`config.mk`:
```
export PLATFORM = ihp-sg13g2
export DESIGN_NAME = bus_arbiter_4
export DESIGN_NICKNAME = d
export VERILOG_FILES = /design/src/rtl/bus_arbiter_4.sv
export SDC_FILE = /design/constraint.sdc
export NUM_CORES = 1
export LEC_CHECK = 0
export BUFFER_PORTS_ARGS = -buffer_cell sg13g2_buf_2
export CORE_AREA = 25 25 88 91
export CTS_CLUSTER_DIAMETER = 100
export CTS_CLUSTER_SIZE = 8
export DETAILED_ROUTE_END_ITERATION = 6
export DIE_AREA = 0 0 113 116
export GPL_ROUTABILITY_DRIVEN = 0
export SLEW_MARGIN = 10
export SYNTH_ARGS = -nofsm -noshare
export SYNTH_HDL_FRONTEND = slang
export SYNTH_SLANG_ARGS = --single-unit
```
`constraint.sdc`:
```
create_clock -name clk -period 1.31 [get_ports clk]
set_clock_uncertainty 0.15 [all_clocks]
set_input_delay 0.262 -clock clk [delete_from_list [all_inputs] [get_ports clk]]
set_output_delay 0.262 -clock clk [all_outputs]
set_load 0.005 [all_outputs]
```
`src/rtl/bus_arbiter_4.sv`:
```
`default_nettype none
// ============================================================================
// Module   : bus_arbiter_4
// Purpose  : Four-way round-robin arbiter for the shared port mux. Drives a
//            one-hot grant and the mux select, holds a grant until the owner
//            drops its request or the hold limit expires, and always leaves
//            one grant-free cycle between owners.
// Revision : 1.0  initial release
// ============================================================================
module bus_arbiter_4 #(
  parameter int MAX_HOLD = 16
) (
  input  logic       clk,
  input  logic       rst_n,
  input  logic [3:0] req_i,
  output logic [3:0] grant_o,
  output logic [1:0] sel_o,
  output logic       busy_o,
  output logic       preempt_o
);

  // Hold counter is at least one bit wide so MAX_HOLD = 0 still elaborates.
  localparam int              HCW   = (MAX_HOLD > 0) ? $clog2(MAX_HOLD + 1) : 1;
  localparam logic [HCW-1:0]  C_MAX = HCW'(MAX_HOLD);
  localparam logic [HCW-1:0]  C_ONE = HCW'(1);

  localparam logic [1:0] S_IDLE = 2'd0;
  localparam logic [1:0] S_BUSY = 2'd1;
  localparam logic [1:0] S_GAP  = 2'd2;

  logic [1:0]     state_q,   state_d;
  logic [3:0]     grant_q,   grant_d;
  logic [1:0]     sel_q,     sel_d;
  logic [1:0]     ptr_q,     ptr_d;
  logic [HCW-1:0] hold_q,    hold_d;
  logic           preempt_q, preempt_d;

  logic           win_valid;
  logic [1:0]     win_idx;

  // Pick the first requester at or after ptr; scanning from the farthest
  // offset down lets the nearest one overwrite and win.
  always_comb begin
    win_valid = |req_i;
    win_idx   = ptr_q;
    for (int k = 3; k >= 0; k--) begin
      if (req_i[ptr_q + 2'(k)]) begin
        win_idx = ptr_q + 2'(k);
      end
    end
  end

  // Next-state logic. sel_q doubles as the owner index while BUSY.
  always_comb begin
    state_d   = state_q;
    grant_d   = grant_q;
    sel_d     = sel_q;
    ptr_d     = ptr_q;
    hold_d    = hold_q;
    preempt_d = 1'b0;
    case (state_q)
      S_IDLE, S_GAP: begin
        grant_d = 4'b0000;
        if (win_valid) begin
          state_d = S_BUSY;
          grant_d = 4'b0001 << win_idx;
          sel_d   = win_idx;
          hold_d  = C_ONE;
        end else begin
          state_d = S_IDLE;
        end
      end
      S_BUSY: begin
        if (!req_i[sel_q]) begin
          // Owner released: move priority past it and take a gap cycle.
          state_d = S_GAP;
          grant_d = 4'b0000;
          ptr_d   = sel_q + 2'd1;
        end else if ((MAX_HOLD != 0) && (hold_q == C_MAX)) begin
          // Hold limit reached: forced release, flagged for one cycle.
          state_d   = S_GAP;
          grant_d   = 4'b0000;
          ptr_d     = sel_q + 2'd1;
          preempt_d = 1'b1;
        end else if (MAX_HOLD != 0) begin
          hold_d = hold_q + C_ONE;
        end
      end
      default: begin
        state_d = S_IDLE;
        grant_d = 4'b0000;
      end
    endcase
  end

  // State registers with synchronous active-low reset.
  always_ff @(posedge clk) begin
    if (!rst_n) begin
      state_q   <= S_IDLE;
      grant_q   <= 4'b0000;
      sel_q     <= 2'b00;
      ptr_q     <= 2'b00;
      hold_q    <= '0;
      preempt_q <= 1'b0;
    end else begin
      state_q   <= state_d;
      grant_q   <= grant_d;
      sel_q     <= sel_d;
      ptr_q     <= ptr_d;
      hold_q    <= hold_d;
      preempt_q <= preempt_d;
    end
  end

  assign grant_o   = grant_q;
  assign sel_o     = sel_q;
  assign busy_o    = |grant_q;
  assign preempt_o = preempt_q;

endmodule
`default_nettype wire

```
# Word-level counts from Yosys, hierarchy flattened
# Cells that the tools add are included.
# Widths: inputs -> output; s select.
[classes]
n_addsub = 5
order_cmp = 5
n_eq_ne = 8
n_shift = 1
n_mux = 29
n_reduce_logical = 9
[ops]
columns = ["cell", "count"]
rows = [
  ["$mux 2", 8],
  ["$lt 2x3->1 const B", 5],
  ["$mux 5", 3],
  ["$mux 4", 3],
  ["$bmux 1 s2", 5],
  ["$pmux 5 s2", 1],
  ["$pmux 4 s2", 1],
  ["$reduce_or 4->1", 2],
  ["$mux 1", 7],
  ["$ne 2x2->1 const B", 3],
  ["$add 5x1->5 const B", 1],
  ["$eq 5x5->1 const B", 1],
  ["$add 2x1->2 const B", 2],
  ["$add 2x2->2 const B", 2],
  ["$pmux 2 s2", 1],
  ["$reduce_and 2->1", 2],
  ["$reduce_and 4->1", 1],
  ["$shl 1x2->4 const A", 1],
  ["$ne 3x3->1 const B", 1],
  ["$reduce_and 3->1", 1],
  ["$eq 2x1->1 const B", 1],
  ["$eq 2x2->1 const B", 1],
  ["$logic_not 2->1", 1],
  ["$ne 2x1->1 const B", 1],
  ["other kinds (2)", 2],
]
[totals]
regBits = 16
in_bits = 6

# Logic depth before layout (Yosys ltp)
# Gate-level depths: netlist (run 1).
[depth]
ltp_word = 10
mapped_depth = 6
mapped_depth_nobuf = 5

# Worst setup path before layout (run 1)
# No wires, ideal clock.
[synth_timing]
path_kind = "reg2reg"
start = "register sel_q[0] (netlist: sel_o[0])"
end = "register hold_q[4]"
setup_time_ns = 0.126
t_arrival_ns = 0.906
required_ns = 1.034
slack_ns = 0.128
stages_incl_launch_ff = 7
n_path_buf = 1
cell_sequence = "dfrbpq_1 > mux4_1 > and2_1 > buf_8 > a21oi_2 > nor2_1 > nor3_2"
[synth_between]
elab_chain_len = 4
[synth_rtl]
columns = ["element", "line_no", "rtl"]
rows = [
  ["start, declared", "33", "logic [1:0] sel_q, sel_d;"],
  ["start signal, assigned", "108", "sel_q <= sel_d;"],
  ["$bmux 1 s2", "74", "if (!req_i[sel_q]) begin"],
  ["$mux 1 (implied by the code)", "74", ""],
  ["$ne 2x2->1 (no source line)", "-", ""],
  ["$reduce_and 4->1 (no source line)", "-", ""],
  ["end signal, assigned", "110", "hold_q <= hold_d;"],
  ["end, declared", "35", "logic [HCW-1:0] hold_q, hold_d;"],
]
# Every way passes these cells. The select of a mux whose other input is x is not followed.
# A chain may end at the register's enable or synchronous reset.

# Worst setup path after layout (run 1)
[layout_timing]
start = "register sel_q[0] (netlist: sel_o[0])"
end = "register ptr_q[0]"
[layout_between]
elab_chain_len = 4
elab_cells_between_ends = 7
classes_between = "add/sub: 1; eq/ne: 1; mux: 4; reduce/logical: 1"
[layout_rtl]
columns = ["element", "line_no", "rtl"]
rows = [
  ["$bmux 1 s2", "74", ""],
  ["$mux 1 (implied by the code)", "74", ""],
  ["$ne 2x1->1 (no source line)", "-", ""],
  ["$reduce_and 2->1 (no source line)", "-", ""],
  ["end signal, assigned", "109", "ptr_q <= ptr_d;"],
  ["end, declared", "34", "logic [1:0] ptr_q, ptr_d;"],
]
# Several ways; a longest one is shown, not always the timed one. The select of a mux whose other input is x is not followed.

==> results of run 1 <==
[worst max-delay path, delay by kind of cell (launching register included)]
| family | cells | cell delay (ps) |
|---|---|---|
| AOI/OAI and AO/OA | 1 | 180 |
| DFF | 1 | 260 |
| muxes | 2 | 500 |
| and+or+nand+nor | 1 | 50 |
[cell usage in the layout, fill, tap and decap left out, drive strengths merged]
| cell | instances |
|---|---|
| a22oi | 2 |
| nor2b | 3 |
| nor3 | 4 |
| or4 | 1 |
| nand2 | 7 |
| and2 | 7 |
| nor4 | 1 |
| mux2 | 3 |
| tiehi | 16 |
| a21o | 1 |
| or2 | 2 |
| a221oi | 1 |
| mux4 | 1 |
| nand2b | 1 |
| inv | 9 |
| buf | 28 |
| nor2 | 15 |
| nand3 | 6 |
| a21oi | 9 |
| dfrbpq | 16 |
| xnor2 | 1 |
| o21ai | 14 |
| nand3b | 1 |
[cell families (layout without fill, tap and decap cells)]
family / after synthesis / after routing / share of synthesized area
other: 1 / 16 / 0.004362
XOR/XNOR: 1 / 1 / 0.008724
buffers and inverters: 11 / 37 / 0.04908
AO/OA/AOI/OAI: 27 / 27 / 0.1581
AND/OR/NAND/NOR: 48 / 48 / 0.2519
flip-flops: 16 / 16 / 0.4711
multiplexers: 4 / 4 / 0.05671
[flip-flops by register name, summed over array words and instances, names as in the netlist]
name,flops
sel_o,2
grant_o,4
ptr_q,2
state_q,2
hold_q,5
preempt_o,1
[worst max path at each step]
| stage | from | end | slack, ps |
|---|---|---|---|
| global placement | req_i[3] | ptr_q[0] | 30 |
| CTS | sel_o[0] | ptr_q[0] | 50 |
| floorplan | sel_o[0] | hold_q[4] | 130 |
| global route | hold_q[1] | ptr_q[0] | -8 |
| finish | sel_o[0] | ptr_q[0] | 40 |
| detailed placement | req_i[3] | ptr_q[0] | 30 |
[Yosys cell counts (3+ instances only)]
library cell | count | share of area
dfrbpq_1 | 16 | 0.47
nand2_1 | 7 | 0.031
o21ai_1 | 14 | 0.076
a21oi_1 | 8 | 0.044
nor3_1 | 3 | 0.016
nand3_1 | 6 | 0.033
and2_1 | 6 | 0.033
nor2_1 | 14 | 0.061
nor2b_1 | 3 | 0.016
inv_1 | 9 | 0.029
[metrics by stage]
| stage | worst slack, ps | area [µm²] | setup TNS (ps) | total power, mW |
|---|---|---|---|---|
| 2_1_floorplan | 127.9 | 1773 | 0 | 0.8087 |
| 3_3_place_gp | 32.68 | 1931 | 0 | 0.8530 |
| 3_5_place_dp | 29.99 | 1931 | 0 | 0.8562 |
| 4_1_cts | 48.93 | 1976 | 0 | 1.035 |
| 5_1_grt | -7.612 | 1976 | -7.612 | 1.074 |
| 6_report | 42.61 | 1976 | 0 | 1.027 |
[report_power, final]
| part | internal [mW] | total, mW | switching, mW |
|---|---|---|---|
| sequential | 0.690 | 0.706 | 0.0154 |
| clock | 0.0754 | 0.179 | 0.104 |
| combinational | 0.0650 | 0.142 | 0.0770 |
| total | 0.831 | 1.03 | 0.196 |
[per-layer routing]
| layer | GRT usage | wire length (µm) | vias to the layer above |
|---|---|---|---|
| Metal5 | 0 | 0 | - |
| Metal4 | 0.004219 | 154 | 0 |
| Metal3 | 0.05403 | 1246 | 31 |
| Metal2 | 0.08404 | 1607 | 375 |
| Metal1 | - | - | 448 |
[timing repair]
action / CTS / global route
hold endpoints to repair: 0 / 0
hold buffers: 0 / 0
gates resized for setup: 0 / 0
setup buffers: 0 / 0
setup endpoints to repair: 0 / 1
[area by class of cell]
class | count | area (µm²)
Fill cell | 232 | 2034
Multi-Input combinational cell | 80 | 791.1
Sequential cell | 16 | 783.8
Timing Repair Buffer | 23 | 190.5
Tie cell | 16 | 116.1
Inverter | 9 | 48.99
Clock buffer | 5 | 45.36
==> metrics.yaml, run 1 <==
critical_path:
  r2r_cells: 4
  r2r_end: "ptr_q[0]"
  endpoint_kind: "register"
  crit_type: "register to register"
  startpoint_type: "register"
  critPathRequiredTime_ps: 1220
  crit_chain: "mux4_1, a21oi_1, mux2_2, nor2_1"
  cp_slowest_cell: "mux4_1"
  max_stage_delay_ps: 280
  worstPathMaxFanout: 5
  rrSetupSlack_ps: 40
  r2r_start: "sel_o[0]"
  crit_arrival_ps: 1180
final_layout:
  fin_nets: 157
  layout-drive-gt1-share: 0.1544
  antennaDiodeCount: 0
  area_delta_synth_final_pct: 18.76
  stdcell_count: 149
  utilization: 0.4928
routing:
  ant_nets: 0
  firstDrtPassIters: 4
  wire_per_inst_um: 20.19
  viasPerCell: 5.732
  drc: 0
  routed_wl_um: 3009
  drt-initial-drc-count: 65
  via_count: 854
min_path:
  min_to: "grant_o[2]"
  min_path_cells: 2
  min_path_type: "register to register"
  hp-start: "grant_o[2]"
placed_design:
  io_buffers: 13
  dp_hpwl_um: 2444
  placedCellCount: 144
timing:
  period_share: 0.9675
  finalSetupViolCount: 0
  fin_crit_ps: 1267
  whs_ps: 157.0
  relSlewSlack: 0.8882
  hold_viol: 0
  drv_fanout: 0
  tightest_slew_ps: 280.2
  slew_viol_final: 0
  fmax_mhz: 789.0
  rsz0062_at_grt: "yes"
synthesis:
  ys_dominant_reg_cell: "dfrbpq_1"
  postSynthRegisterBits: 16
  ys_types: 29
  ys.warnings.count: 1
  syn-cell-area_um2: 1664
  synth-seq-area-share: 0.4711
  syn_inst: 108
  synth_area_per_cell_um2: 15.41
run_status:
  status: "finished clean"
clocking:
  cts_sinks: 16
  root_buffer: "buf_2"
  cts_buffer_depth: 2
  cts_tree: "built"
  path_clk_slew_ps: 50
  numCtsBuffers: 5
  clk_latency_ps: 180
  cts_max_level: 2
floorplan:
  dieHeight_um: 116
  num_io_pins: 14
  die_x_um: 113
  die_area_um2: 13110
  num_rows: 17
  core_area_um2: 4010
  tap_cells: 0
  start_util: 0.4149
global_route:
  grt_pass1_wl_um: 4924
  grtUsageTotal: 0.03476
  antenna_found_initial: 0
  grt_max_degree: 9
  grt_pass1_vias: 827
  globalRouteOverflowTotal: 0
power:
  leakagePower_nw: 135.5
  ir_worst_vdd_v: 0.003508
  power_density_nw_per_um2: 519.7
flow_run:
  drv_cap: 0
No activity file was read; power rests on OpenSTA's default activity.
==> run 2: changes to the inputs <==
--- a/config.mk
+++ b/config.mk
@@ -6,11 +6,14 @@
 export NUM_CORES = 1
 export LEC_CHECK = 0
-export BUFFER_PORTS_ARGS = -buffer_cell sg13g2_buf_2
-export CORE_AREA = 25 25 88 91
+export CELL_PAD_IN_SITES_DETAIL_PLACEMENT = 2
+export CELL_PAD_IN_SITES_GLOBAL_PLACEMENT = 2
+export CORE_MARGIN = 25
+export CORE_UTILIZATION = 39
 export CTS_CLUSTER_DIAMETER = 100
 export CTS_CLUSTER_SIZE = 8
 export DETAILED_ROUTE_END_ITERATION = 6
-export DIE_AREA = 0 0 113 116
+export DONT_BUFFER_PORTS = 1
 export GPL_ROUTABILITY_DRIVEN = 0
+export PLACE_DENSITY_LB_ADDON = 0.1
 export SLEW_MARGIN = 10
 export SYNTH_ARGS = -nofsm -noshare
--- a/constraint.sdc
+++ b/constraint.sdc
@@ -3,3 +3,3 @@
 set_input_delay 0.262 -clock clk [delete_from_list [all_inputs] [get_ports clk]]
 set_output_delay 0.262 -clock clk [all_outputs]
-set_load 0.005 [all_outputs]
+set_load 0.1 [all_outputs]
==> run 2 against run 1 <==
  * Design area about the same
  * Via count decreased by 5.7%
  * Sequential share of layout area increased by 0.15 points
  * Fmax rose by 4.2%
  * Critical endpoint is now ptr_q[1]
  * Wire length increased by 22%
  * First-iteration DRC count fell by 62%
  * Critical path depth is the same
  * Setup slack better by 52 ps
  * Die area is 1.4% higher
  * Register-to-register slack improved by 50 ps
==> metrics.yaml, run 2 (synthesized netlist as in run 1, its figures left out) <==
min_path:
  min_path_type: "input port to register"
  hp-start: "rst_n"
  min_path_cells: 2  # unchanged
  min_to: "grant_o[0]"
critical_path:
  crit_type: "register to register"
  r2r_end: "ptr_q[1]"
  startpoint_type: "register"
  max_stage_delay_ps: 380  # +100 ps
  critPathRequiredTime_ps: 1230  # about the same
  r2r_start: "sel_o[0]"
  crit_arrival_ps: 1140  # -40 ps
  worstPathMaxFanout: 3  # -2
  cp_top_family: "buffers and inverters"
  rrSetupSlack_ps: 90  # +50 ps
  r2r_cells: 4  # unchanged
  cp_slowest_cell: "buf_1"
  endpoint_kind: "register"
  crit_chain: "buf_1, xnor2_1, mux2_1, nor2_1"
  worstPathBufferInverterCount: 1  # +1
final_layout:
  stdcell_count: 144  # -3.4%
  regMostFlops: "hold_q"
  nFillCells: 270  # +16%
  stdcell_area_um2: 1978  # about the same
  area_delta_synth_final_pct: 18.87  # about the same
  final_common_cell: "tiehi"
  antennaDiodeCount: 0  # unchanged
  layout-drive-gt1-share: 0.1250  # -0.02936
  largest_reg_flops: 5  # unchanged
  fin_nets: 149  # -5.1%
  final_cell_mix: "16 x tiehi, 14 x nor2_1, 14 x o21ai_1, 14 x dfrbpq_1, 12 x buf_1"
clocking:
  cts_sinks: 16  # unchanged
  cts_max_level: 2  # unchanged
  numCtsBuffers: 5  # unchanged
  path_clk_slew_ps: 70  # +20 ps
  root_buffer: "buf_2"
  clk_latency_ps: 210  # +30 ps
  cts_buffer_depth: 2  # unchanged
  post-cts-setup-buffers: 0  # unchanged
  cts_tree: "built"
timing:
  tightest_slew_ps: 468.3  # +188.1 ps
  slew_viol_final: 0  # unchanged
  relSlewSlack: 0.8132  # -0.07500
  finalSetupViolCount: 0  # unchanged
  fmax_mhz: 822.5  # +4.2%
  whs_ps: 18.77  # -138.2 ps
  period_share: 0.9281  # -0.03933
  hold_viol: 0  # unchanged
  drv_fanout: 0  # unchanged
  fin_crit_ps: 1216  # -51.52 ps
  rsz0062_at_grt: "no"
routing:
  via_count: 805  # -5.7%
  ant_nets: 0  # unchanged
  viasPerCell: 5.590  # -2.5%
  drc: 0  # unchanged
  firstDrtPassIters: 4  # unchanged
  routed_wl_um: 3656  # +22%
  wire_per_inst_um: 25.39  # +26%
  drt-initial-drc-count: 25  # -62%
global_route:
  grt_pass1_vias: 875  # +5.8%
  grt_max_degree: 10  # +1
  grtUsageTotal: 0.03840  # +0.003649
  grt_pass1_wl_um: 5529  # +12%
  antenna_found_initial: 0  # unchanged
  globalRouteOverflowTotal: 0  # unchanged
floorplan:
  core_area_um2: 3919  # -2.3%
  die_area_um2: 13300  # +1.4%
  start_util: 0.4245  # +0.009605
  die_x_um: 115.3  # +2.0%
  dieHeight_um: 115.3  # -0.59%
  num_io_pins: 14  # unchanged
  tap_cells: 0  # unchanged
  num_rows: 16  # -1
power:
  ir_worst_vdd_v: 0.003519  # +0.31%
  leakagePower_nw: 123.7  # -8.7%
  power_density_nw_per_um2: 575.7  # +11%
  power_mw: 1.139  # +11%
flow_run:
  drv_cap: 0  # unchanged
placed_design:
  dp_hpwl_um: 2765  # +13%
  placedCellCount: 133  # -7.6%
  dpl_cell_area_um2: 1856  # -3.9%
  io_buffers: 0  # -13
run_status:
  status: "finished clean"
run 2: cell count changes in the layout (fill, tap and decap cells not counted), sizes merged:
cell and change:
dlygate4sd3 +3, buf -8
run 2: per-stage QoR:
step | setup TNS, ps | util | setup WS [ps]
after floorplan | -72.87 | - | -25.09
after global placement | 0 | 0.4736 | 80.43
after detailed placement | 0 | 0.4736 | 66.72
after CTS | 0 | 0.4949 | 52.54
after global routing | 0 | 0.5046 | 18.07
final | 0 | 0.5046 | 94.13
run 2: worst reg2reg max path, stage delays in order (launching register included):
cell      delay [ps]
dfrbpq_2         210
buf_1            380
xnor2_1          170
mux2_1           140
nor2_1            50
run 2: per-layer routing:
| metal | wire (µm) | part of all wire | vias to the layer above | GRT usage |
|---|---|---|---|---|
| Metal5 | 0 | 0 | - | 0 |
| Metal4 | 21 | 0.0057 | 0 | 0 |
| Metal3 | 1713 | 0.47 | 7 | 0.06468 |
| Metal2 | 1921 | 0.53 | 362 | 0.09180 |
| Metal1 | - | - | 436 | - |
run 2: power by group:
part	switching [mW]	internal, mW
registers	0.0135	0.691
logic	0.143	0.0719
clock network	0.119	0.101
total	0.275	0.863
run 2: worst max-delay path by stage:
stage / start / end / cells after the start
floorplan: sel_o[0] / hold_q[4] / 6
global placement: hold_q[1] / ptr_q[0] / 5
detailed placement: req_i[3] / ptr_q[0] / 4
CTS: hold_q[1] / ptr_q[0] / 5
global route: ptr_q[0] / grant_o[1] / 5
finish: sel_o[0] / ptr_q[1] / 4
run 2: what timing repair did:
action | in CTS | in global routing
setup endpoints to repair | 0 | 2
hold buffers | 1 | 2
hold endpoints to repair | 1 | 4
resized for setup | 0 | 1
run 2: final cells by class:
cell class	count	area, µm²	area share
inverters	9	48.99	0.02477
tie cells	16	116.1	0.05872
repair buffers	15	156.0	0.07890
flip-flops and latches	16	787.5	0.3982
clock buffers	8	67.13	0.03394
multi-input cells	80	802.0	0.4055
